Note: the PDK is modified. The flow below ran on ASAP7 with modified .lib files, in which the cells' delays, pin capacitances and power were randomly rescaled. The results are therefore not those of the original ASAP7. The other PDK files (.lef, .gds, wire RC) are unchanged.

--- config.mk ---
export PLATFORM = asap7
export DESIGN_NAME = oven_countdown_timer
export DESIGN_NICKNAME = d
export VERILOG_FILES = /design/src/rtl/oven_pkg.sv /design/src/rtl/button_conditioner.sv /design/src/rtl/oven_countdown_timer.sv
export SDC_FILE = /design/constraint.sdc
export NUM_CORES = 1
export LEC_CHECK = 0
export BC_NLDM_LIB_FILES = /design/modified/asap7sc7p5t_AO_RVT_FF_nldm_211120.lib /design/modified/asap7sc7p5t_INVBUF_RVT_FF_nldm_220122.lib /design/modified/asap7sc7p5t_OA_RVT_FF_nldm_211120.lib /design/modified/asap7sc7p5t_SIMPLE_RVT_FF_nldm_211120.lib /design/modified/asap7sc7p5t_SEQ_RVT_FF_nldm_220123.lib
export BUFFER_PORTS_ARGS = -buffer_cell BUFx2_ASAP7_75t_R
export CORE_UTILIZATION = 58
export CORNER = BC
export DETAILED_ROUTE_END_ITERATION = 12
export PLACE_DENSITY = 0.84
export SYNTH_ARGS = -nofsm -noshare
export SYNTH_HDL_FRONTEND = slang
export SYNTH_SLANG_ARGS = --single-unit
--- constraint.sdc ---
# times in ps, capacitances in fF
create_clock -name clk -period 2660 [get_ports clk]
set_clock_uncertainty 10 [all_clocks]
set_input_delay 532 -clock clk [delete_from_list [all_inputs] [get_ports clk]]
set_output_delay 532 -clock clk [all_outputs]
set_load 2 [all_outputs]
--- src/rtl/oven_pkg.sv ---
// rtl/oven_pkg.sv - shared types and seven-segment table for the oven countdown timer
// Contents: state_t controller states, SEG_TABLE digit patterns (active-low),
//           SEG_BLANK pattern, seg_decode helper.
package oven_pkg;

    typedef enum logic [1:0] {
        ST_SET    = 2'd0,
        ST_RUN    = 2'd1,
        ST_PAUSED = 2'd2,
        ST_DONE   = 2'd3
    } state_t;

    localparam logic [6:0] SEG_BLANK = 7'b1111111;

    localparam logic [6:0] SEG_TABLE [10] = '{
        7'b1000000, 7'b1111001, 7'b0100100, 7'b0110000, 7'b0011001,
        7'b0010010, 7'b0000010, 7'b1111000, 7'b0000000, 7'b0010000
    };

    function automatic logic [6:0] seg_decode(input logic [3:0] digit);
        logic [6:0] seg;
        seg = SEG_BLANK;
        if (digit < 4'd10) begin
            seg = SEG_TABLE[digit];
        end
        return seg;
    endfunction

endpackage

--- src/rtl/button_conditioner.sv ---
// rtl/button_conditioner.sv - synchroniser, debouncer and press/auto-repeat pulse generator
// Ports: clk, rst (sync, active-high), btn_n (raw active-low button),
//        pulse (one cycle per accepted press, plus auto-repeat when REPEAT_EN).
module button_conditioner #(
    parameter int DEBOUNCE_CYC = 500_000,
    parameter int REPEAT_CYC   = 10_000_000,
    parameter bit REPEAT_EN    = 1'b1
) (
    input  logic clk,
    input  logic rst,
    input  logic btn_n,
    output logic pulse
);
    import oven_pkg::*;

    localparam int DBW = (DEBOUNCE_CYC > 1) ? $clog2(DEBOUNCE_CYC) : 1;
    localparam int RPW = (REPEAT_CYC > 1) ? $clog2(REPEAT_CYC) : 1;
    localparam logic [DBW-1:0] DB_LAST = DBW'(DEBOUNCE_CYC - 1);
    localparam logic [RPW-1:0] RP_LAST = RPW'(REPEAT_CYC - 1);

    logic           sync1;
    logic           sync2;
    logic           level;
    logic [DBW-1:0] db_cnt;
    logic [RPW-1:0] rep_cnt;
    logic           accept;
    logic           accept_press;

    // db_cnt counts consecutive synced samples that differ from the accepted
    // level; the last of DEBOUNCE_CYC such samples flips the level.
    assign accept       = (sync2 != level) && (db_cnt == DB_LAST);
    assign accept_press = accept && !sync2;

    always_ff @(posedge clk) begin
        if (rst) begin
            sync1   <= 1'b1;
            sync2   <= 1'b1;
            level   <= 1'b1;
            db_cnt  <= '0;
            rep_cnt <= '0;
            pulse   <= 1'b0;
        end else begin
            sync1 <= btn_n;
            sync2 <= sync1;
            pulse <= 1'b0;

            if (sync2 == level) begin
                db_cnt <= '0;
            end else if (accept) begin
                level  <= sync2;
                db_cnt <= '0;
            end else begin
                db_cnt <= db_cnt + DBW'(1);
            end

            // Repeat phase is anchored to the accepted press edge.
            if (accept_press) begin
                pulse   <= 1'b1;
                rep_cnt <= '0;
            end else if (REPEAT_EN && !level) begin
                if (rep_cnt == RP_LAST) begin
                    pulse   <= 1'b1;
                    rep_cnt <= '0;
                end else begin
                    rep_cnt <= rep_cnt + RPW'(1);
                end
            end else begin
                rep_cnt <= '0;
            end
        end
    end

endmodule

--- src/rtl/oven_countdown_timer.sv ---
// rtl/oven_countdown_timer.sv - oven countdown timer: preset entry, run/pause, done, 4-digit display
// Ports: clk, rst (sync, active-high); btn_up_n/btn_dn_n/btn_start_n/btn_stop_n raw
//        active-low buttons; hex0..hex3 active-low segments (sec ones, sec tens,
//        min ones, min tens); running, done status; remaining seconds (binary).
module oven_countdown_timer #(
    parameter int TICK_DIV     = 50_000_000,
    parameter int DEBOUNCE_CYC = 500_000,
    parameter int REPEAT_CYC   = 10_000_000,
    parameter int STEP_SEC     = 5,
    parameter int MAX_SEC      = 5999
) (
    input  logic                           clk,
    input  logic                           rst,
    input  logic                           btn_up_n,
    input  logic                           btn_dn_n,
    input  logic                           btn_start_n,
    input  logic                           btn_stop_n,
    output logic [6:0]                     hex0,
    output logic [6:0]                     hex1,
    output logic [6:0]                     hex2,
    output logic [6:0]                     hex3,
    output logic                           running,
    output logic                           done,
    output logic [$clog2(MAX_SEC+1)-1:0]   remaining
);
    import oven_pkg::*;

    localparam int RW = $clog2(MAX_SEC + 1);
    localparam int PW = (TICK_DIV > 1) ? $clog2(TICK_DIV) : 1;

    logic          up_p, dn_p, start_p, stop_p;
    state_t        state, state_d;
    logic [RW-1:0] preset, preset_d;
    logic [PW-1:0] presc;
    logic          tick_due;
    logic          enter_run;
    logic [RW-1:0] disp_val, mins, secs;

    button_conditioner #(.DEBOUNCE_CYC(DEBOUNCE_CYC), .REPEAT_CYC(REPEAT_CYC), .REPEAT_EN(1'b1))
        u_up    (.clk(clk), .rst(rst), .btn_n(btn_up_n),    .pulse(up_p));
    button_conditioner #(.DEBOUNCE_CYC(DEBOUNCE_CYC), .REPEAT_CYC(REPEAT_CYC), .REPEAT_EN(1'b1))
        u_dn    (.clk(clk), .rst(rst), .btn_n(btn_dn_n),    .pulse(dn_p));
    button_conditioner #(.DEBOUNCE_CYC(DEBOUNCE_CYC), .REPEAT_CYC(REPEAT_CYC), .REPEAT_EN(1'b0))
        u_start (.clk(clk), .rst(rst), .btn_n(btn_start_n), .pulse(start_p));
    button_conditioner #(.DEBOUNCE_CYC(DEBOUNCE_CYC), .REPEAT_CYC(REPEAT_CYC), .REPEAT_EN(1'b0))
        u_stop  (.clk(clk), .rst(rst), .btn_n(btn_stop_n),  .pulse(stop_p));

    assign tick_due = (presc == PW'(TICK_DIV - 1));

    // Stop always wins over start when both pulse together.
    always_comb begin
        state_d   = state;
        enter_run = 1'b0;
        case (state)
            ST_SET: begin
                if (start_p && !stop_p && preset != '0) begin
                    state_d   = ST_RUN;
                    enter_run = 1'b1;
                end
            end
            ST_RUN: begin
                if (stop_p) begin
                    state_d = ST_PAUSED;
                end else if (tick_due && remaining == RW'(1)) begin
                    state_d = ST_DONE;
                end
            end
            ST_PAUSED: begin
                if (stop_p) begin
                    state_d = ST_SET;
                end else if (start_p) begin
                    state_d   = ST_RUN;
                    enter_run = 1'b1;
                end
            end
            ST_DONE: begin
                if (up_p || dn_p || start_p || stop_p) begin
                    state_d = ST_SET;
                end
            end
            default: state_d = ST_SET;
        endcase
    end

    always_comb begin
        preset_d = preset;
        if (state == ST_SET && up_p && !dn_p) begin
            preset_d = (int'(preset) > MAX_SEC - STEP_SEC) ? RW'(MAX_SEC) : preset + RW'(STEP_SEC);
        end else if (state == ST_SET && dn_p && !up_p) begin
            preset_d = (int'(preset) < STEP_SEC) ? '0 : preset - RW'(STEP_SEC);
        end
    end

    always_ff @(posedge clk) begin
        if (rst) begin
            state     <= ST_SET;
            preset    <= '0;
            remaining <= '0;
            presc     <= '0;
        end else begin
            state  <= state_d;
            preset <= preset_d;
            if (enter_run) begin
                // Resume from PAUSED keeps remaining but restarts the second.
                presc <= '0;
                if (state == ST_SET) begin
                    remaining <= preset;
                end
            end else if (state == ST_RUN && !stop_p) begin
                if (tick_due) begin
                    presc     <= '0;
                    remaining <= remaining - RW'(1);
                end else begin
                    presc <= presc + PW'(1);
                end
            end
        end
    end

    assign running = (state == ST_RUN);
    assign done    = (state == ST_DONE);

    always_comb begin
        disp_val = (state == ST_SET) ? preset : remaining;
        mins     = disp_val / RW'(60);
        secs     = disp_val % RW'(60);
        hex0     = seg_decode(4'(secs % RW'(10)));
        hex1     = seg_decode(4'(secs / RW'(10)));
        hex2     = seg_decode(4'(mins % RW'(10)));
        hex3     = seg_decode(4'(mins / RW'(10)));
    end

endmodule

--- asap7_excerpts/config.mk ---
# From asap7/config.mk (excerpt)
# A value set with ?= is a default, which the design's own settings replace.
export DONT_USE_CELLS          = *x1p*_ASAP7* *xp*_ASAP7*
export DONT_USE_CELLS          += SDF* ICG*
export MIN_ROUTING_LAYER       ?= M2
export MIN_CLK_ROUTING_LAYER   ?= M4
export MAX_ROUTING_LAYER       ?= M7
--- asap7_excerpts/tech.lef ---
# From asap7/lef/asap7_tech_1x_201209.lef (excerpt)
LAYER M2
  TYPE ROUTING ;
  DIRECTION HORIZONTAL ;
  WIDTH 0.018 ;
  PITCH 0.045 0.036 ;
END M2
LAYER M3
  TYPE ROUTING ;
  DIRECTION VERTICAL ;
  PITCH 0.036 ;
  WIDTH 0.018 ;
END M3
LAYER M4
  TYPE ROUTING ;
  DIRECTION HORIZONTAL ;
  PITCH 0.048 ;
  WIDTH 0.024 ;
END M4
LAYER M5
  TYPE ROUTING ;
  DIRECTION VERTICAL ;
  PITCH 0.048 ;
  WIDTH 0.024 ;
END M5
LAYER M6
  TYPE ROUTING ;
  DIRECTION HORIZONTAL ;
  PITCH 0.064 ;
  WIDTH 0.032 ;
END M6
LAYER M7
  TYPE ROUTING ;
  DIRECTION VERTICAL ;
  PITCH 0.064 ;
  WIDTH 0.032 ;
  TYPE ROUTING ;
  DIRECTION VERTICAL ;
END M7
# From asap7/lef/asap7sc7p5t_28_R_1x_220121a.lef (excerpt)
SITE asap7sc7p5t
  CLASS CORE ;
  SIZE 0.054 BY 0.270 ;
END asap7sc7p5t
--- asap7_excerpts/setRC.tcl ---
# From asap7/setRC.tcl (excerpt)
# Resistance in kohm and capacitance in fF, per um of wire. Final timing uses extracted values instead.
set_layer_rc -layer M2 -resistance 4.62311E-02 -capacitance 1.84542E-01
set_layer_rc -layer M3 -resistance 3.63251E-02 -capacitance 1.53955E-01
set_layer_rc -layer M4 -resistance 2.03083E-02 -capacitance 1.89434E-01
set_layer_rc -layer M5 -resistance 1.93005E-02 -capacitance 1.71593E-01
set_layer_rc -layer M6 -resistance 1.18619E-02 -capacitance 1.76146E-01
set_layer_rc -layer M7 -resistance 1.25311E-02 -capacitance 1.47030E-01
set_wire_rc -signal -resistance 3.23151E-02 -capacitance 1.73323E-01
set_wire_rc -clock -resistance 5.13971E-02 -capacitance 1.44549E-01
--- asap7_excerpts/modified/cells.lib ---
/* modified .lib: these are not the original PDK's values */
/* Excerpt of the modified library that the flow read. It holds, for a selection of cell families,
   the type with the most instances after synthesis of run 1. Some cells of the worst setup path
   after synthesis of run 1 are included. Some of that path's arcs have their delay table, with only
   the index points near the path's slews and loads. Of an arc's conditions, only those that set its
   delay on the path are kept. The other tables are samples, cut to their first index points. Units
   and nominal conditions, the same in each file, are given once. Other cells, attributes and tables
   are omitted. */
/* /design/modified/asap7sc7p5t_AO_RVT_FF_nldm_211120.lib (modified) */
library (asap7sc7p5t_AO_RVT_FF_nldm_211120) {
  delay_model : table_lookup;
  capacitive_load_unit (1,ff);
  leakage_power_unit : "1pW";
  time_unit : "1ps";
  voltage_unit : "1V";
  nom_voltage : 0.77;
  lu_table_template (delay_template_7x7_x1) {
    variable_1 : input_net_transition;
    variable_2 : total_output_net_capacitance;
  }
  cell (AO211x2_ASAP7_75t_R) {
    area : 0.23328;
    pin (Y) {
      direction : output;
      function : "(A1 * A2) + (B) + (C)";
      timing () {
        related_pin : "B";
        timing_sense : positive_unate;
        timing_type : combinational;
        when : "(A1 * !A2 * !C)";
        cell_fall (delay_template_7x7_x1) {
          index_1 ("10, 20, 40");
          index_2 ("1.44, 2.88, 5.76");
          values ( \
            "23.8539, 27.1337, 32.5897", \
            "26.7506, 30.0299, 35.4794", \
            "30.9995, 34.4098, 40.0095" \
          );
        }
      }
    }
    pin (A1) {
      direction : input;
      capacitance : 0.73929;
    }
    pin (A2) {
      direction : input;
      capacitance : 0.700546;
    }
    pin (B) {
      direction : input;
      capacitance : 0.6688;
    }
    pin (C) {
      direction : input;
      capacitance : 0.698608;
    }
  }
  cell (AO21x1_ASAP7_75t_R) {
    area : 0.08748;
    leakage_power () {
      value : 52.4897;
    }
    pin (Y) {
      direction : output;
      function : "(A1 * A2) + (B)";
    }
    pin (A1) {
      direction : input;
      capacitance : 0.458806;
    }
    pin (A2) {
      direction : input;
      capacitance : 0.469288;
    }
    pin (B) {
      direction : input;
      capacitance : 0.469503;
    }
  }
}
/* /design/modified/asap7sc7p5t_INVBUF_RVT_FF_nldm_220122.lib (modified) */
library (asap7sc7p5t_INVBUF_RVT_FF_nldm_211120) {
  lu_table_template (delay_template_7x7_x1) {
    variable_1 : input_net_transition;
    variable_2 : total_output_net_capacitance;
  }
  cell (BUFx2_ASAP7_75t_R) {
    area : 0.0729;
    leakage_power () {
      value : 91.3275;
    }
    pin (Y) {
      direction : output;
      function : "A";
      timing () {
        related_pin : "A";
        timing_sense : positive_unate;
        timing_type : combinational;
        cell_fall (delay_template_7x7_x1) {
          index_1 ("20, 40");
          index_2 ("1.44, 2.88, 5.76");
          values ( \
            "27.7827, 31.1805, 36.9775", \
            "35.057, 38.6528, 44.6475" \
          );
        }
      }
    }
    pin (A) {
      direction : input;
      capacitance : 0.41547;
    }
  }
  cell (INVx1_ASAP7_75t_R) {
    area : 0.04374;
    leakage_power () {
      value : 33.9208;
    }
    pin (Y) {
      direction : output;
      function : "!A";
      timing () {
        related_pin : "A";
        timing_sense : negative_unate;
        timing_type : combinational;
        cell_rise (delay_template_7x7_x1) {
          index_1 ("5, 10");
          index_2 ("0.72, 1.44, 2.88");
          values ( \
            "4.53029, 6.25288, 9.62597", \
            "5.8195, 7.71972, 11.0776" \
          );
        }
      }
    }
    pin (A) {
      direction : input;
      capacitance : 0.519624;
    }
  }
}
/* /design/modified/asap7sc7p5t_OA_RVT_FF_nldm_211120.lib (modified) */
library (asap7sc7p5t_OA_RVT_FF_nldm_211120) {
  lu_table_template (delay_template_7x7_x1) {
    variable_1 : input_net_transition;
    variable_2 : total_output_net_capacitance;
  }
  cell (OA21x2_ASAP7_75t_R) {
    area : 0.10206;
    leakage_power () {
      value : 100.634;
    }
    pin (Y) {
      direction : output;
      function : "(A1 * B) + (A2 * B)";
    }
    pin (A1) {
      direction : input;
      capacitance : 0.562705;
    }
    pin (A2) {
      direction : input;
      capacitance : 0.590126;
    }
    pin (B) {
      direction : input;
      capacitance : 0.579052;
    }
  }
  cell (OA33x2_ASAP7_75t_R) {
    area : 0.1458;
    pin (Y) {
      direction : output;
      function : "(A1 * B1) + (A1 * B2) + (A1 * B3) + (A2 * B1) + (A2 * B2) + (A2 * B3) + (A3 * B1) + (A3 * B2) + (A3 * B3)";
      timing () {
        related_pin : "A3";
        timing_sense : positive_unate;
        timing_type : combinational;
        when : "(!A1 * !A2 * B1 * B2 * B3)";
        cell_fall (delay_template_7x7_x1) {
          index_1 ("5, 10");
          index_2 ("1.44, 2.88, 5.76");
          values ( \
            "42.215, 46.7596, 53.9802", \
            "43.9897, 48.5357, 55.7469" \
          );
        }
      }
    }
    pin (A1) {
      direction : input;
      capacitance : 0.526463;
    }
    pin (A2) {
      direction : input;
      capacitance : 0.49996;
    }
    pin (A3) {
      direction : input;
      capacitance : 0.558323;
    }
    pin (B1) {
      direction : input;
      capacitance : 0.557682;
    }
    pin (B2) {
      direction : input;
      capacitance : 0.540005;
    }
    pin (B3) {
      direction : input;
      capacitance : 0.590484;
    }
  }
}
/* /design/modified/asap7sc7p5t_SIMPLE_RVT_FF_nldm_211120.lib (modified) */
library (asap7sc7p5t_SIMPLE_RVT_FF_nldm_250407) {
  lu_table_template (delay_template_7x7) {
    variable_1 : input_net_transition;
    variable_2 : total_output_net_capacitance;
  }
  power_lut_template (power_template_7x7) {
    variable_1 : input_transition_time;
    variable_2 : total_output_net_capacitance;
  }
  cell (AND3x1_ASAP7_75t_R) {
    area : 0.08748;
    cell_leakage_power : 46.4273;
    leakage_power () {
      value : 46.4273;
    }
    pin (Y) {
      direction : output;
      function : "(A * B * C)";
      timing () {
        related_pin : "A";
        timing_sense : positive_unate;
        timing_type : combinational;
        cell_rise (delay_template_7x7) {
          index_1 ("5, 10");
          index_2 ("0.72, 1.44");
          values ( \
            "15.5534, 18.0812", \
            "16.7933, 19.3071" \
          );
        }
      }
      internal_power () {
        related_pin : "C";
        rise_power (power_template_7x7) {
          index_1 ("5, 10, 20");
          index_2 ("0.72, 1.44");
          values ( \
            "0.246245, 0.252932", \
            "0.238984, 0.245599", \
            "0.232247, 0.236575" \
          );
        }
      }
    }
    pin (A) {
      direction : input;
      capacitance : 0.503058;
    }
    pin (B) {
      direction : input;
      capacitance : 0.471584;
    }
    pin (C) {
      direction : input;
      capacitance : 0.496971;
    }
  }
  cell (MAJx2_ASAP7_75t_R) {
    area : 0.13122;
    cell_leakage_power : 154.888;
    leakage_power () {
      value : 154.888;
    }
    pin (Y) {
      direction : output;
      function : "(A * B) + (A * C) + (B * C)";
      timing () {
        related_pin : "A";
        timing_sense : positive_unate;
        timing_type : combinational;
        cell_rise (delay_template_7x7) {
          index_1 ("5, 10");
          index_2 ("1.44, 2.88, 5.76");
          values ( \
            "16.076, 18.5631, 22.818", \
            "17.4732, 19.9565, 24.2009" \
          );
        }
      }
    }
    pin (A) {
      direction : input;
      capacitance : 0.633685;
    }
    pin (B) {
      direction : input;
      capacitance : 1.20067;
    }
    pin (C) {
      direction : input;
      capacitance : 1.03398;
    }
  }
  cell (NAND2x1_ASAP7_75t_R) {
    area : 0.08748;
    cell_leakage_power : 67.181;
    leakage_power () {
      value : 67.181;
    }
    pin (Y) {
      direction : output;
      function : "(!A) + (!B)";
      timing () {
        related_pin : "B";
        timing_sense : negative_unate;
        timing_type : combinational;
        cell_fall (delay_template_7x7) {
          index_1 ("20, 40");
          index_2 ("1.44, 2.88, 5.76");
          values ( \
            "10.6558, 14.7915, 21.3736", \
            "13.1374, 18.6078, 27.1444" \
          );
        }
      }
      internal_power () {
        related_pin : "B";
        rise_power (power_template_7x7) {
          index_1 ("5, 10");
          index_2 ("0.72, 1.44");
          values ( \
            "0.31856, 0.348289", \
            "0.290546, 0.316339" \
          );
        }
      }
    }
    pin (A) {
      direction : input;
      capacitance : 0.852394;
    }
    pin (B) {
      direction : input;
      capacitance : 0.853634;
    }
  }
  cell (NOR2x1_ASAP7_75t_R) {
    area : 0.08748;
    cell_leakage_power : 28.8999;
    leakage_power () {
      value : 28.8999;
    }
    pin (Y) {
      direction : output;
      function : "(!A * !B)";
    }
    pin (A) {
      direction : input;
      capacitance : 0.71903;
    }
    pin (B) {
      direction : input;
      capacitance : 0.728765;
    }
  }
  cell (NOR3x1_ASAP7_75t_R) {
    area : 0.16038;
    pin (Y) {
      direction : output;
      function : "(!A * !B * !C)";
      timing () {
        related_pin : "C";
        timing_sense : negative_unate;
        timing_type : combinational;
        cell_rise (delay_template_7x7) {
          index_1 ("10, 20, 40");
          index_2 ("0.72, 1.44, 2.88");
          values ( \
            "15.8571, 18.9914, 25.1163", \
            "18.2912, 21.7521, 28.2077", \
            "21.3763, 25.3126, 32.4826" \
          );
        }
      }
    }
    pin (A) {
      direction : input;
      capacitance : 0.947252;
    }
    pin (B) {
      direction : input;
      capacitance : 0.921683;
    }
    pin (C) {
      direction : input;
      capacitance : 0.895752;
    }
  }
  cell (OR3x1_ASAP7_75t_R) {
    area : 0.08748;
    cell_leakage_power : 66.2541;
    leakage_power () {
      value : 66.2541;
    }
    pin (Y) {
      direction : output;
      function : "(A) + (B) + (C)";
      timing () {
        related_pin : "A";
        timing_sense : positive_unate;
        timing_type : combinational;
        cell_rise (delay_template_7x7) {
          index_1 ("5, 10, 20");
          index_2 ("0.72, 1.44, 2.88");
          values ( \
            "9.88567, 11.9454, 15.8061", \
            "11.2783, 13.3406, 17.2088", \
            "13.1805, 15.2725, 19.1936" \
          );
        }
      }
    }
    pin (A) {
      direction : input;
      capacitance : 0.575252;
    }
    pin (B) {
      direction : input;
      capacitance : 0.539605;
    }
    pin (C) {
      direction : input;
      capacitance : 0.568716;
    }
  }
  cell (XNOR2x2_ASAP7_75t_R) {
    area : 0.16038;
    cell_leakage_power : 155.909;
    leakage_power () {
      value : 155.909;
    }
    pin (Y) {
      direction : output;
      function : "(A * B) + (!A * !B)";
      timing () {
        related_pin : "A";
        timing_sense : non_unate;
        timing_type : combinational;
        cell_rise (delay_template_7x7) {
          index_1 ("5, 10");
          index_2 ("1.44, 2.88");
          values ( \
            "18.4544, 20.4724", \
            "19.4827, 21.5055" \
          );
        }
      }
    }
    pin (A) {
      direction : input;
      capacitance : 0.81168;
    }
    pin (B) {
      direction : input;
      capacitance : 0.760755;
    }
  }
}
/* /design/modified/asap7sc7p5t_SEQ_RVT_FF_nldm_220123.lib (modified) */
library (asap7sc7p5t_SEQ_RVT_FF_nldm_220123) {
  lu_table_template (delay_template_7x7) {
    variable_1 : input_net_transition;
    variable_2 : total_output_net_capacitance;
  }
  power_lut_template (passive_power_template_7x1) {
    variable_1 : input_transition_time;
  }
  cell (DFFHQNx1_ASAP7_75t_R) {
    area : 0.2916;
    leakage_power () {
      value : 119.051;
    }
    pin (QN) {
      direction : output;
      function : "IQN";
      timing () {
        related_pin : "CLK";
        timing_sense : non_unate;
        timing_type : rising_edge;
        cell_rise (delay_template_7x7) {
          index_1 ("5, 10");
          index_2 ("1.44, 2.88, 5.76");
          values ( \
            "51.179, 58.6954, 71.2763", \
            "53.2946, 60.8196, 73.4288" \
          );
        }
      }
    }
    pin (CLK) {
      direction : input;
      capacitance : 0.485469;
      internal_power () {
        when : "(!D * !QN)";
        fall_power (passive_power_template_7x1) {
          index_1 ("5, 10");
          values ( \
            "0.576651, 0.571996" \
          );
        }
      }
    }
    pin (D) {
      direction : input;
      capacitance : 0.577855;
    }
    ff (IQN,IQNN) {
      clocked_on : "CLK";
      next_state : "!D";
    }
  }
}
Results with the modified .lib:
# ---- Word-level counts from Yosys, hierarchy flattened
# Memory sizes are Yosys's and may differ from the RTL's.
# Cells that the tools add are included.
dict set report totals {
  regBits 194
  rom_bits 448
  inputBits 6
  out_inout_bits 43
  wordCells 171
  n_memories 4
}
dict set report classes {
  addsub 10
  n_div 6
  magnitude_cmp 10
  eq_ne 23
  muxes 40
  bitwise 8
  n_reduce_logical 44
}
# name words width rd rd_ports_with_merged_regs write_ports line_no
set memory_table {}
lappend memory_table {{(no name shown)} 16 7 1 0 0 oven_pkg.sv:24} ;# seg = SEG_TABLE[digit];
lappend memory_table {{(no name shown)} 16 7 1 0 0 oven_pkg.sv:24}
lappend memory_table {{(no name shown)} 16 7 1 0 0 oven_pkg.sv:24}
lappend memory_table {{(no name shown)} 16 7 1 0 0 oven_pkg.sv:24}
# operator n
set op_table {}
lappend op_table {{13-bit 2-to-1 mux} 8}
lappend op_table {{7-bit 2-to-1 mux} 12}
lappend op_table {{19-bit by 1-bit adder with 19-bit output, second input constant} 4}
lappend op_table {{19-bit == test, second input constant} 4}
lappend op_table {{24-bit by 1-bit adder with 24-bit output, second input constant} 2}
lappend op_table {{24-bit == test, second input constant} 2}
lappend op_table {{26-bit by 1-bit adder with 26-bit output, second input constant} 1}
lappend op_table {{13-bit by 4-bit divider with 13-bit output, second input constant} 2}
lappend op_table {{26-bit == test, second input constant} 1}
lappend op_table {{13-bit by 4-bit remainder unit with 13-bit output, second input constant} 2}
lappend op_table {{26-bit 2-to-1 mux} 1}
lappend op_table {{5-bit >= comparator, second input constant} 4}
lappend op_table {{4-bit inverter with 5-bit output} 4}
lappend op_table {{1-bit logical AND} 16}
lappend op_table {{4-bit less-than comparator, second input constant} 4}
lappend op_table {{13-bit by 3-bit adder with 13-bit output, second input constant} 1}
lappend op_table {{13-bit by 6-bit divider with 13-bit output, second input constant} 1}
lappend op_table {{13-bit by 1-bit == test with 1-bit output, second input constant} 1}
lappend op_table {{13-bit > comparator, second input constant} 1}
lappend op_table {{13-bit by 3-bit less-than comparator with 1-bit output, second input constant} 1}
lappend op_table {{13-bit by 6-bit remainder unit with 13-bit output, second input constant} 1}
lappend op_table {{13-bit nonzero test} 1}
lappend op_table {{13-bit by 1-bit subtractor with 13-bit output, second input constant} 1}
lappend op_table {{13-bit by 3-bit subtractor with 13-bit output, second input constant} 1}
lappend op_table {{other kinds (21)} 65}

# ---- Depth between registers and ports, before layout
# Gate-level depths: netlist of run 1.
dict set report depth {
  ltp_word 9
  depth_mapped 22
  depth_no_buf 18
}

# ---- Hierarchy
# Synthesis of run 1 repeated with hierarchy kept, for this count alone.
dict set report unflattened {
  cells_unflattened 1487
  hier_area_um2 184.802
}
# module instances cells_per_inst area_each_um2 seq_area_each_um2
set by_module_without_submodules {}
lappend by_module_without_submodules {oven_countdown_timer 1 823 93.239 15.746}
lappend by_module_without_submodules {{button_conditioner (u_dn ...)} 2 217 30.006 13.705}
lappend by_module_without_submodules {{button_conditioner (u_start ...)} 2 115 15.776 6.707}

# ---- Worst setup path before layout of run 1
# Ideal clock, no wire load.
dict set report synth_timing {
  path_type {register to output}
  from {reg state[0]}
  to {out hex1[3]}
  arrival_time_ps 723.2
  t_required_ps 2118.0
  slack_ps 1394.8
  stages_incl_launch_ff 23
  path_buffers 5
  path_cell_list {DFFHQNx1 > BUFx6f > AOI211x1 > AO21x2 > OA211x2 > OA211x2 > OA211x2 > BUFx6f > AO221x2 > AO21x1 > OA33x2 > OA211x2 > AO211x2 > OA211x2 > AO21x2 > NOR3x1 > AO21x1 > BUFx3 > BUFx3 > NAND2x1 > OA21x2 > AO21x1 > BUFx2}
}
dict set report synth_via {
  elab_chain_len 9
  elab_cells_between_ends 10
  cone_classes {2 x div; 1 x order compare; 4 x mux; 1 x bitwise; 1 x reduce/logical; 1 x memory}
}
# element line_no
set synth_rtl {}
lappend synth_rtl {{start, declared} oven_countdown_timer.sv:32} ;# state_t state, state_d;
lappend synth_rtl {{start signal, assigned} oven_countdown_timer.sv:101} ;# state <= state_d;
lappend synth_rtl {{2-bit zero test *} oven_countdown_timer.sv:124} ;# disp_val = (state == ST_SET) ? preset : remaining;
lappend synth_rtl {{13-bit 2-to-1 mux *} --}
lappend synth_rtl {{13-bit by 6-bit remainder unit with 13-bit output *} oven_countdown_timer.sv:126} ;# secs = disp_val % RW'(60);
lappend synth_rtl {{13-bit by 4-bit divider with 13-bit output *} oven_countdown_timer.sv:128} ;# hex1 = seg_decode(4'(secs / RW'(10)));
lappend synth_rtl {{4-bit inverter with 5-bit output (implied by the code)} oven_pkg.sv:24}
lappend synth_rtl {{memory read 16 x 7 bit} --}
lappend synth_rtl {{7-bit 2-to-1 mux (implied by the code) (2 in series)} oven_pkg.sv:24}
lappend synth_rtl {{7-bit 2-to-1 mux *} oven_pkg.sv:23} ;# if (digit < 4'd10) begin
lappend synth_rtl {{end, declared} oven_countdown_timer.sv:19} ;# output logic [6:0] hex1,
# Every way passes the cells marked *; elsewhere a longest branch is shown, timed or not. The select of a mux whose other input is x is not followed.

# ---- Worst setup path after layout of run 1
dict set report layout_timing {
  from {reg state[0]}
  to {out hex0[5]}
}
dict set report layout_via {
  elab_chain_len 9
  elab_cells_between_ends 10
  cone_classes {2 x div; 1 x order compare; 4 x mux; 1 x bitwise; 1 x reduce/logical; 1 x memory}
}
# element line_no
set layout_rtl {}
lappend layout_rtl {{2-bit zero test *} oven_countdown_timer.sv:124}
lappend layout_rtl {{13-bit 2-to-1 mux *} --}
lappend layout_rtl {{13-bit by 6-bit remainder unit with 13-bit output *} oven_countdown_timer.sv:126}
lappend layout_rtl {{13-bit by 4-bit remainder unit with 13-bit output *} oven_countdown_timer.sv:127} ;# hex0 = seg_decode(4'(secs % RW'(10)));
lappend layout_rtl {{4-bit inverter with 5-bit output (implied by the code)} oven_pkg.sv:24}
lappend layout_rtl {{memory read 16 x 7 bit} --}
lappend layout_rtl {{7-bit 2-to-1 mux (implied by the code) (2 in series)} oven_pkg.sv:24}
lappend layout_rtl {{7-bit 2-to-1 mux *} oven_pkg.sv:23}
lappend layout_rtl {{end, declared} oven_countdown_timer.sv:18} ;# output logic [6:0] hex0,
# Marks and branches as above.

# ---- The excerpt's cells in the synthesized netlist of run 1
# lib_cell n area_um2
set synth_cell_usage {}
lappend synth_cell_usage {DFFHQNx1 194 56.570}
lappend synth_cell_usage {AND3x1 173 15.134}
lappend synth_cell_usage {NAND2x1 153 13.384}
lappend synth_cell_usage {OR3x1 109 9.535}
lappend synth_cell_usage {AO21x1 98 8.573}
lappend synth_cell_usage {INVx1 80 3.499}
lappend synth_cell_usage {BUFx2 66 4.811}
lappend synth_cell_usage {OA21x2 41 4.184}
lappend synth_cell_usage {XNOR2x2 39 6.255}
lappend synth_cell_usage {NOR2x1 29 2.537}
lappend synth_cell_usage {NOR3x1 7 1.123}
lappend synth_cell_usage {AO211x2 3 0.700}
lappend synth_cell_usage {OA33x2 1 0.146}
lappend synth_cell_usage {MAJx2 1 0.131}
lappend synth_cell_usage {{types not in the excerpt (32)} 435 49.382}
lappend synth_cell_usage {total 1429 175.966}

# ---- Worst setup path after synthesis of run 1, arc by arc
# Ideal clock, no wire load.
dict set report synth_launch {
  path_type {register to output}
  launch_clk_at_ps 0.0
}
# lib_cell pins edges input_transition_ps output_load_fF cell_delay_ps
set synth_arcs {}
lappend synth_arcs {DFFHQNx1 {CLK -> QN} {rise -> rise} 0.0 2.75 55.9}
lappend synth_arcs {BUFx6f {A -> Y} {rise -> rise} 34.7 5.12 29.4}
lappend synth_arcs {AOI211x1 {A2 -> Y} {rise -> fall} 14.3 1.39 22.5}
lappend synth_arcs {AO21x2 {B -> Y} {fall -> fall} 30.4 2.93 34.5}
lappend synth_arcs {OA211x2 {B -> Y} {fall -> fall} 16.1 2.15 45.4}
lappend synth_arcs {OA211x2 {A1 -> Y} {fall -> fall} 19.7 1.04 36.8}
lappend synth_arcs {OA211x2 {A2 -> Y} {fall -> fall} 15.3 0.96 36.1}
lappend synth_arcs {BUFx6f {A -> Y} {fall -> fall} 15.1 4.50 24.2}
lappend synth_arcs {AO221x2 {A1 -> Y} {fall -> fall} 11.4 2.71 38.2}
lappend synth_arcs {AO21x1 {A1 -> Y} {fall -> fall} 18.2 0.55 23.2}
lappend synth_arcs {OA33x2 {A3 -> Y} {fall -> fall} 9.0 1.06 42.4}
lappend synth_arcs {OA211x2 {A1 -> Y} {fall -> fall} 16.4 0.67 34.7}
lappend synth_arcs {AO211x2 {B -> Y} {fall -> fall} 13.9 1.25 24.5}
lappend synth_arcs {OA211x2 {C -> Y} {fall -> fall} 9.8 2.45 45.7}
lappend synth_arcs {AO21x2 {A1 -> Y} {fall -> fall} 20.6 3.67 34.0}
lappend synth_arcs {NOR3x1 {C -> Y} {fall -> rise} 18.0 1.88 23.1}
lappend synth_arcs {AO21x1 {B -> Y} {rise -> rise} 37.8 0.50 20.9}
lappend synth_arcs {BUFx3 {A -> Y} {rise -> rise} 8.8 5.42 26.0}
lappend synth_arcs {BUFx3 {A -> Y} {rise -> rise} 21.4 6.00 31.9}
lappend synth_arcs {NAND2x1 {B -> Y} {rise -> fall} 23.5 1.65 11.7}
lappend synth_arcs {OA21x2 {A2 -> Y} {fall -> fall} 15.3 0.47 27.2}
lappend synth_arcs {AO21x1 {A2 -> Y} {fall -> fall} 9.0 2.42 25.5}
lappend synth_arcs {BUFx2 {A -> Y} {fall -> fall} 20.3 2.00 29.2}
dict set report synth_capture {
  arrival_time_ps 723.2
  t_required_ps 2118.0
  slack_ps 1394.8
}

Results with the modified .lib:
==> results of run 1 <==
logic make-up (layout without fill, tap and decap cells):
kind of cell,Yosys count,in the layout
AO/OA/AOI/OAI,312,312
buffers and inverters,155,160
flip-flops,194,194
XOR/XNOR,56,56
AND/OR/NAND/NOR,711,711
adder cells (fa/ha/maj),1,1
routing by layer:
metal  global-route usage (%)  routed length [microns]  vias to the layer above
M6                          0                        0                        0
M1                          -                        -                     5037
M4                       1.63                      256                       34
M7                          0                        0                        -
M2                       22.3                     1170                     6692
M3                       19.4                     1470                      649
M5                       1.58                       29                        0
worst max-delay path, cell delays in order (launching register included):
cell      delay (ps)
DFFHQNx1         103
NAND2x1           96
AOI21x1           41
OA211x2           71
AOI211x1          31
AO221x1           51
AO22x1            44
AOI211x1          29
OR4x1             37
AO21x1            35
OA21x2            39
OAI21x1           36
OA21x2            41
OA211x2           34
AOI221x1          68
OA211x2           92
AO21x1            23
AO221x1           28
BUFx2             25
flip-flops by register name, indices dropped and copies added, names as in the netlist, 2 cells and up:
signal          cells
presc              26
u_dn.rep_cnt       24
u_up.rep_cnt       24
u_dn.db_cnt        19
u_start.db_cnt     19
u_stop.db_cnt      19
u_up.db_cnt        19
preset             13
remaining          13
state               2
metrics by stage:
stage / worst slack, ps / hold WS (ps) / area, sq um / std cells / util [%]
detailed placement: 1205 / 29.5 / 177 / 1530 / 59.0
global placement: 1226 / 29.3 / 177 / 1530 / 59.0
floorplan: 1395 / 29.2 / 176 / 1429 / -
CTS: 1102 / 27.1 / 185 / 1562 / 61.5
finish: 1093 / 26.7 / 185 / 1562 / 61.5
global route: 1059 / 28.4 / 185 / 1562 / 61.5
final cells by class:
| type | count | area, sq um |
|---|---|---|
| clock buffers | 17 | 3.37 |
| clock inverters | 15 | 4.02 |
| fillers | 1477 | 116 |
| inverters | 80 | 3.50 |
| flip-flops and latches | 194 | 56.6 |
| multi-input cells | 1080 | 110 |
| well taps | 128 | 3.73 |
| repair buffers | 48 | 3.50 |
worst paths after layout:
check                           slack [ps]                to  cells after the start             from
worst max-delay path                  1093           hex0[5]                     18         state[0]
worst min-delay path                    27        u_dn.sync2                      1       u_dn.sync1
worst max register to register        2203  u_up.rep_cnt[23]                     15  u_up.rep_cnt[0]
worst min register to register          27        u_dn.sync2                      1       u_dn.sync1
cells in the final DEF (no fill, tap or decap), drive strengths merged, types with 4 or more instances in the layout:
master   netlist  final
DFFHQN       194    194
AND3         173    173
NAND2        154    154
OR3          109    109
AND2         102    102
AO21         100    100
INV           80     85
BUF           75     65
OR2           61     61
AND4          44     44
OA21          41     41
XNOR2         39     39
OAI21         32     32
AOI21         31     31
NOR2          29     29
OA211         23     23
AO221         21     21
OR4           18     18
XOR2          17     17
AOI211        11     11
AO32          11     11
CKINVDC        0     10
NOR3           8      8
AO22           7      7
OAI22          7      7
AND5           7      7
OA31           6      6
AOI22          4      4
OA22           4      4
==> run_results.csv, run 1 <==
group,metric,value,unit
run_status,status,"completed",
placed_design,hpwl,2100,microns
synth,synth_compound_gate_area_share,20.7,%
grt,grt_pass1_wl,4940,microns
critical_path,path_class,"flop to output port",
critical_path,cp-end-kind,"output port",
synth,yosys.area.top_type,"DFFHQNx1",
cts,clockRootBuffer,"BUFx4",
floorplanning,core_area,300,sq um
cts,cts_hold_buffers,0,
timing,setup_tns,0,ps
cts,clk_pin_slew,21,ps
timing,worst_slew_pin_slew,156,ps
synth,synth.most_common_cell,"DFFHQNx1",
cts,cts_buffers,17,
synth,syn-num-nets,1435,
drt,drc,0,
synth,synth_commonest_cells,"DFFHQNx1, AND3x1, NAND2x1, OR3x1, AND2x2",
run,maxCapViolCount,0,
synth,synthAdderAreaFrac,0.0746,%
drt,vias,12400,
critical_path,crit_fanout,26,
critical_path,worstPathArrival,1025,ps
floorplanning,dieArea,377,sq um
grt,grt_pass1_vias,11200,
cells_and_area,n_antenna_cell,0,
floorplanning,die_w,19.4,microns
cells_and_area,nets,1427,
cts,clockBufferDepth,2,
timing,min_period,1567,ps
cells_and_area,area_growth,4.98,%
synth,synth_comb_area_leader,"simple AND/OR/NAND/NOR gates",
synth,synth_top_area_share,32.1,%
cts,postCtsSetupBuffers,0,
timing,drv_slew,0,
drt,routed_wl,2930,microns
synth,synthSimpleGateAreaFrac,36.6,%
synth,synth_cell_types,46,
synth,syn_avg_cell_area,0.123,sq um
critical_path,critPathLaunchType,"flop",
floorplanning,initial_core_util,58.6,%
grt,grt_max_degree,29,
hold_path,worstHoldPathType,"flop to flop",
synth,synth_xor_xnor_area_share,5.11,%
placed_design,place.gp.congestion,0.569,
drt,wire_per_inst,1.87,microns
cells_and_area,drive_above_1_share,27.1,%
floorplanning,fp.dieH,19.4,microns
floorplanning,rows,64,
synth,synth_seq_cells,194,
synth,synthTopCellsByArea,"DFFHQNx1, AND3x1, NAND2x1",
critical_path,cp.required,2118,ps
synth,syn_inst,1429,
synth,yosysWarnings,1,
synth,ys.flop_type,"DFFHQNx1",
timing,min_period_over_period,58.9,%
placed_design,portBuffers,48,
grt,grtUsageTotal,9.32,%
drt,ant_nets,0,
grt,grt_overflow_total,0,
drt,viasPerCell,7.95,
timing,rsz0062_at_grt,"no",
synth,ys_async_sr_fraction,0,%
timing,fmax,638,MHz
cts,ctsResizeCount,0,
drt,initialDrtViolationCount,387,
timing,hold_viol,0,
cts,cts_tree,"done",
synth,yosysSeqAreaShare,32.1,%
cts,clock_latency,93,ps
cts,clock-sinks,194,
floorplanning,pin_count,49,
synth,synth_area,176,sq um
timing,setup_viol,0,
timing,relSlewSlack,51.2,%
cts,h-tree-depth,4,
drt,first_pass_iters,4,
Power of run 1 is left out: the tool's default activity adds up to more than one toggle a clock period on the data nets, which glitch-free logic cannot reach.
==> run 2: changes to the inputs <==
--- a/config.mk
+++ b/config.mk
@@ -5,12 +5,13 @@
 export SDC_FILE = /design/constraint.sdc
 export NUM_CORES = 1
 export LEC_CHECK = 0
+export ABC_AREA = 1
 export BC_NLDM_LIB_FILES = /design/modified/asap7sc7p5t_AO_RVT_FF_nldm_211120.lib /design/modified/asap7sc7p5t_INVBUF_RVT_FF_nldm_220122.lib /design/modified/asap7sc7p5t_OA_RVT_FF_nldm_211120.lib /design/modified/asap7sc7p5t_SIMPLE_RVT_FF_nldm_211120.lib /design/modified/asap7sc7p5t_SEQ_RVT_FF_nldm_220123.lib
 export BUFFER_PORTS_ARGS = -buffer_cell BUFx2_ASAP7_75t_R
-export CORE_UTILIZATION = 58
+export CORE_UTILIZATION = 57
 export CORNER = BC
 export DETAILED_ROUTE_END_ITERATION = 12
-export PLACE_DENSITY = 0.84
+export PLACE_DENSITY = 0.85
 export SYNTH_ARGS = -nofsm -noshare
 export SYNTH_HDL_FRONTEND = slang
 export SYNTH_SLANG_ARGS = --single-unit
==> constraint.sdc (replaced) <==
# times in ps, capacitances in fF
create_clock -name clk -period 1371 [get_ports clk]
set_clock_uncertainty 10 [all_clocks]
set_input_delay 274.2 -clock clk [delete_from_list [all_inputs] [get_ports clk]]
set_output_delay 274.2 -clock clk [all_outputs]
set_load 2 [all_outputs]
Results with the modified .lib:
==> run 2 against run 1 <==
Effect of this change:
- area after synthesis fell by 0.11%
- count of clock-buffer cells in the layout rose by 1
- register-to-register slack got worse by 1200 ps
- final cell count rose by 15%
- synthesized cell count rose by 13%
- critical path depth rose by 25
- final area rose by 0.68%
- wire length fell by 2.6%
- flip-flop and latch count did not move
- core utilization barely moved
- critical endpoint unchanged
==> run_results.csv, run 2 <==
group,metric,value,unit
run_status,status,"completed",
placed_design,hpwl,2180,microns
synth,synth_seq_cells,194,
critical_path,crit_fanout,21,
drt,routed_wl,2850,microns
synth,synth_compound_gate_area_share,15.1,%
synth,synthTopCellsByArea,"DFFHQNx1, INVx1, NAND2x1",
timing,min_period_over_period,89.0,%
floorplanning,pin_count,49,
drt,ant_nets,0,
critical_path,critPathTopFamily,"simple AND/OR/NAND/NOR gates",
cts,ctsResizeCount,0,
critical_path,critPathLaunchType,"flop",
critical_path,reg2regPathDepth,15,
drt,vias,12100,
hold_path,hold_depth,1,
cts,h-tree-depth,4,
critical_path,critPathBufInv,6,
cts,postCtsSetupBuffers,0,
synth,synthAdderAreaFrac,0,%
synth,synth.most_common_cell,"INVx1",
synth,synth_cell_types,38,
cts,cts_hold_buffers,0,
drt,initialDrtViolationCount,232,
hold_path,holdPathEnd,"u_dn.sync2",
cells_and_area,area_growth,5.81,%
synth,yosysWarnings,1,
power,power_density,1930,nW/um^2
floorplanning,initial_core_util,58.1,%
timing,setup_viol,0,
synth,yosys.area.top_type,"DFFHQNx1",
drt,viasPerCell,6.78,
critical_path,cpMaxStageDelayCell,"DFFHQNx1",
synth,syn-num-nets,1622,
timing,drv_slew,0,
placed_design,portBuffers,48,
synth,syn_inst,1616,
critical_path,regToRegEndpoint,"u_up.rep_cnt[23]",
floorplanning,dieArea,383,sq um
timing,setup_tns,0,ps
critical_path,critical_path.max_stage_delay,92,ps
cts,clk_pin_slew,24,ps
cells_and_area,n_antenna_cell,0,
synth,ys.flop_type,"DFFHQNx1",
cells_and_area,mostFrequentLayoutCells,"INVx1, NAND2x1, DFFHQNx1",
synth,syn_avg_cell_area,0.109,sq um
drt,wire_per_inst,1.59,microns
critical_path,cp-end-kind,"output port",
drt,drc,0,
timing,fmax,820,MHz
cells_and_area,reg_top3,"presc x26, u_dn.rep_cnt x24, u_up.rep_cnt x24",
grt,grt_overflow_total,0,
floorplanning,core_area,302,sq um
cells_and_area,regArea,56.6,sq um
placed_design,place.gp.congestion,0.582,
critical_path,cp.depth,43,
drt,wl_m4,225,microns
timing,min_period,1220,ps
synth,synth_xor_xnor_area_share,4.61,%
cells_and_area,nets,1657,
cts,clockRootBuffer,"BUFx4",
floorplanning,die_w,19.6,microns
timing,rsz0062_at_grt,"no",
hold_path,worstHoldStart,"u_dn.sync1",
grt,grtUsageTotal,9.09,%
run,maxCapViolCount,0,
synth,synthSimpleGateAreaFrac,35.8,%
synth,yosysSeqAreaShare,32.2,%
critical_path,cp.required,1087,ps
placed_design,place_inst,1760,
floorplanning,rows,64,
hold_path,worstHoldPathType,"flop to flop",
cts,clock_latency,94,ps
critical_path,rrSetupSlack,979,ps
synth,synth_commonest_cells,"INVx1, NAND2x1, DFFHQNx1, AND3x1, AO21x1",
critical_path,cpMostUsedCell,"NAND2x2",
cts,cts_buffers,17,
drt,wl_m2,1110,microns
cells_and_area,largest_register,"presc",
cells_and_area,final_common_cell,"INVx1",
cts,clockBufferDepth,2,
cts,cts_tree,"done",
cells_and_area,fillers,1557,
grt,grt_max_degree,38,
drt,wl_m3,1480,microns
synth,synth_area,176,sq um
timing,worst_slew_pin_slew,188,ps
timing,relSlewSlack,41.1,%
cells_and_area,drive_above_1_share,18.7,%
cells_and_area,instances_no_fill,1792,
drt,first_pass_iters,4,
synth,synth_comb_area_leader,"simple AND/OR/NAND/NOR gates",
grt,grt_pass1_vias,11600,
synth,synth_top_area_share,32.2,%
critical_path,path_class,"flop to output port",
critical_path,timing.rr.start,"u_up.rep_cnt[0]",
critical_path,worstPathArrival,935,ps
grt,grt_pass1_wl,4830,microns
power,p_leak,0.106,uW
synth,ys_async_sr_fraction,0,%
floorplanning,fp.dieH,19.6,microns
cts,clock-sinks,194,
cells_and_area,largest_reg_flops,26,
timing,hold_viol,0,
power,peakVddDrop,1230,uV
cells_and_area,multi_input_area,97.7,sq um
==> run 2: cell types whose count changed after synthesis, moves of 31 or more <==
cell     previous run  this run
OR3x1             109        17
NOR2x1             29        60
XNOR2x2            39         2
OR2x2              61        17
INVx1              80       411
BUFx2              66        29
NAND2x1           153       198
==> run 2: per-layer routing <==
| metal | up-vias | share of wire (%) | global-route usage [%] |
|---|---|---|---|
| M2 | 6467 | 39 | 20.4 |
| M3 | 487 | 52 | 20.0 |
| M5 | 0 | 1.0 | 1.44 |
| M6 | 0 | 0 | 0 |
| M7 | - | 0 | 0 |
| M1 | 5173 | - | - |
| M4 | 22 | 7.9 | 2.01 |
==> run 2: stage by stage <==
step / utilization, % / instance area, sq um / hold WS (ps) / total power, uW / worst slack [ps]
after floorplan: - / 176 / 29.2 / 179 / 365
after global placement: 59.6 / 180 / 29.4 / 179 / 285
after detailed placement: 59.6 / 180 / 29.5 / 179 / 264
after CTS: 61.5 / 186 / 28.7 / 361 / 154
after global routing: 61.5 / 186 / 30.9 / 366 / 109
final: 61.5 / 186 / 28.7 / 358 / 151
==> run 2: layout make-up <==
| class | count | area share, % |
|---|---|---|
| multi-input cells | 966 | 52.5 |
| inverters | 424 | 10.1 |
| repair buffers | 48 | 1.88 |
| well taps | 128 | 2.01 |
| clock buffers | 18 | 1.86 |
| flip-flops and latches | 194 | 30.4 |
| clock inverters | 14 | 1.24 |
==> run 2: report_power, final <==
part	switching, uW	internal (uW)
Clock	83.2	103
Combinational	2.90	1.59
Sequential	0.299	167
==> run 2: kinds of logic (layout without fill, tap and decap cells) <==
logic type / count (synthesis) / in the layout
AOI/OAI and AO/OA: 255 / 255
buffers and inverters: 456 / 504
xor gates and xnor gates: 50 / 50
DFF: 194 / 194
and+or+nand+nor: 661 / 661
==> run 2: how the worst max path moves through the flow <==
| stage | from | endpoint | slack, ps |
|---|---|---|---|
| 3_3_place_gp | state[1] | hex0[5] | 285 |
| 4_1_cts | state[1] | hex0[5] | 154 |
| 5_1_grt | state[1] | hex0[5] | 109 |
| 2_1_floorplan | state[1] | hex1[3] | 365 |
| 3_5_place_dp | state[1] | hex0[5] | 264 |
| 6_report | state[1] | hex0[5] | 151 |
(Power assumes the default switching activity.)
==> run 3: changes to the inputs <==
--- a/config.mk
+++ b/config.mk
@@ -8,7 +8,9 @@
 export ABC_AREA = 1
 export BC_NLDM_LIB_FILES = /design/modified/asap7sc7p5t_AO_RVT_FF_nldm_211120.lib /design/modified/asap7sc7p5t_INVBUF_RVT_FF_nldm_220122.lib /design/modified/asap7sc7p5t_OA_RVT_FF_nldm_211120.lib /design/modified/asap7sc7p5t_SIMPLE_RVT_FF_nldm_211120.lib /design/modified/asap7sc7p5t_SEQ_RVT_FF_nldm_220123.lib
 export BUFFER_PORTS_ARGS = -buffer_cell BUFx2_ASAP7_75t_R
-export CORE_UTILIZATION = 57
+export CELL_PAD_IN_SITES_DETAIL_PLACEMENT = 1
+export CELL_PAD_IN_SITES_GLOBAL_PLACEMENT = 1
+export CORE_UTILIZATION = 44
 export CORNER = BC
 export DETAILED_ROUTE_END_ITERATION = 12
 export PLACE_DENSITY = 0.85
Results with the modified .lib:
==> run 3 against run 2 <==
Effect of this change:
- first-iteration DRC count decreased by 6.5%
- global-route usage is 1.0 points lower
- setup slack better by 2.1 ps
- count of clock-buffer cells in the layout is 3 higher
- sequential power hardly changed
- combinational power rose by 3%
- final cell count is 1.1% higher
- via count rose by 0.15%
- clock power up 4%
- critical path depth is 1 lower
- wire length grew 11%
- critical path type unchanged
- critical endpoint is now hex0[6]
- largest cell class unchanged
==> run_results.csv, run 3 (synthesis gave the netlist of run 2 again) <==
group,metric,value,unit
grt,grt_pass1_vias,12300,
power,p_leak,0.106,uW
grt,grt_pass1_wl,5340,microns
critical_path,path_class,"flop to output port",
cells_and_area,area_growth,5.99,%
floorplanning,pin_count,49,
cells_and_area,reg_top3,"presc x26, u_dn.rep_cnt x24, u_up.rep_cnt x24",
critical_path,critical_path.max_stage_delay,92,ps
cts,h-tree-depth,4,
drt,drc,0,
cells_and_area,mostFrequentLayoutCells,"INVx1, NAND2x1, DFFHQNx1",
drt,wl_m2,1300,microns
drt,viasPerCell,6.72,
drt,first_pass_iters,4,
drt,vias,12200,
critical_path,cp-end-kind,"output port",
floorplanning,rows,73,
drt,initialDrtViolationCount,217,
cts,ctsResizeCount,0,
timing,drv_slew,0,
cts,postCtsSetupBuffers,0,
placed_design,place.gp.congestion,0.562,
timing,rsz0062_at_grt,"no",
timing,min_period,1218,ps
floorplanning,dieArea,483,sq um
floorplanning,core_area,393,sq um
run_status,status,"completed",
cells_and_area,largest_register,"presc",
critical_path,worstPathArrival,933,ps
cells_and_area,multi_input_area,97.7,sq um
cells_and_area,largest_reg_flops,26,
cts,clock_latency,93,ps
grt,grt_overflow_total,0,
critical_path,cpMostUsedCell,"NAND2x2",
run,maxCapViolCount,0,
critical_path,crit_fanout,21,
cells_and_area,final_common_cell,"INVx1",
grt,grt_max_degree,27,
placed_design,portBuffers,48,
cts,clockRootBuffer,"BUFx4",
cells_and_area,n_antenna_cell,0,
cts,cts_hold_buffers,0,
hold_path,worstHoldPathType,"flop to flop",
cells_and_area,nets,1658,
floorplanning,die_w,22.0,microns
critical_path,cpMaxStageDelayCell,"DFFHQNx1",
placed_design,hpwl,2480,microns
drt,ant_nets,0,
cts,cts_buffers,17,
cts,cts_tree,"done",
grt,grtUsageTotal,8.05,%
power,power_density,1960,nW/um^2
floorplanning,initial_core_util,44.8,%
drt,wl_m3,1640,microns
timing,setup_tns,0,ps
timing,worst_slew_pin_slew,130,ps
power,peakVddDrop,842,uV
timing,hold_viol,0,
timing,setup_viol,0,
timing,fmax,821,MHz
timing,relSlewSlack,59.2,%
drt,wire_per_inst,1.74,microns
floorplanning,fp.dieH,22.0,microns
cts,clockBufferDepth,2,
cells_and_area,drive_above_1_share,18.7,%
critical_path,cp.required,1087,ps
cts,clk_pin_slew,23,ps
drt,routed_wl,3160,microns
timing,min_period_over_period,88.8,%
cells_and_area,regArea,56.6,sq um
cells_and_area,fillers,2795,
critical_path,critPathLaunchType,"flop",
cts,clock-sinks,194,
timing,whs,26.6,ps
drt,wl_m4,168,microns
## run 3: area by class of cell
class                      instances  area share (%)
multi-input combinational        966            52.4
sequential                       194            30.4
clock buffer                      21            2.23
tap                              146            2.29
timing repair buffer              49            1.93
inverter                         424            10.1
clock inverter                    11           0.704
## run 3: worst max-delay path: cells and delay by family, from the launching register on
kind	cells	cell delay, ps
flops	1	92
simple gates	25	423
compound gates	7	124
xor+xnor	5	128
buf+inv	5	59
## run 3: report_power, final
group | total (uW) | internal (uW) | switching (uW)
Combinational | 4.70 | 1.64 | 2.98
Clock | 193 | 117 | 76.1
Sequential | 168 | 167 | 0.308
Total | 365 | 286 | 79.4
## run 3: final timing paths
check / endpoint / slack (ps) / start / cells after the start
worst max register to register: u_up.rep_cnt[23] / 979 / u_up.rep_cnt[0] / 15
worst min register to register: u_stop.sync2 / 27 / u_stop.sync1 / 1
worst min-delay path: u_stop.sync2 / 27 / u_stop.sync1 / 1
worst max-delay path: hex0[6] / 153 / state[1] / 42
## run 3: stage by stage
stage | instances | util, % | power [uW] | area [sq um] | setup slack [ps]
after floorplan | 1616 | - | 179 | 176 | 365
after global placement | 1779 | 46.0 | 179 | 181 | 282
after detailed placement | 1779 | 46.0 | 180 | 181 | 258
after CTS | 1811 | 47.4 | 369 | 186 | 150
after global routing | 1811 | 47.4 | 375 | 186 | 106
final | 1811 | 47.4 | 365 | 186 | 153
## run 3: metal layers
metal | global-route usage [%] | up-vias | part of all wire, %
M7 | 0 | - | 0
M6 | 0 | 0 | 0
M5 | 1.39 | 0 | 1.3
M4 | 1.70 | 35 | 5.3
M3 | 17.9 | 307 | 52
M2 | 17.7 | 6648 | 41
M1 | - | 5177 | -
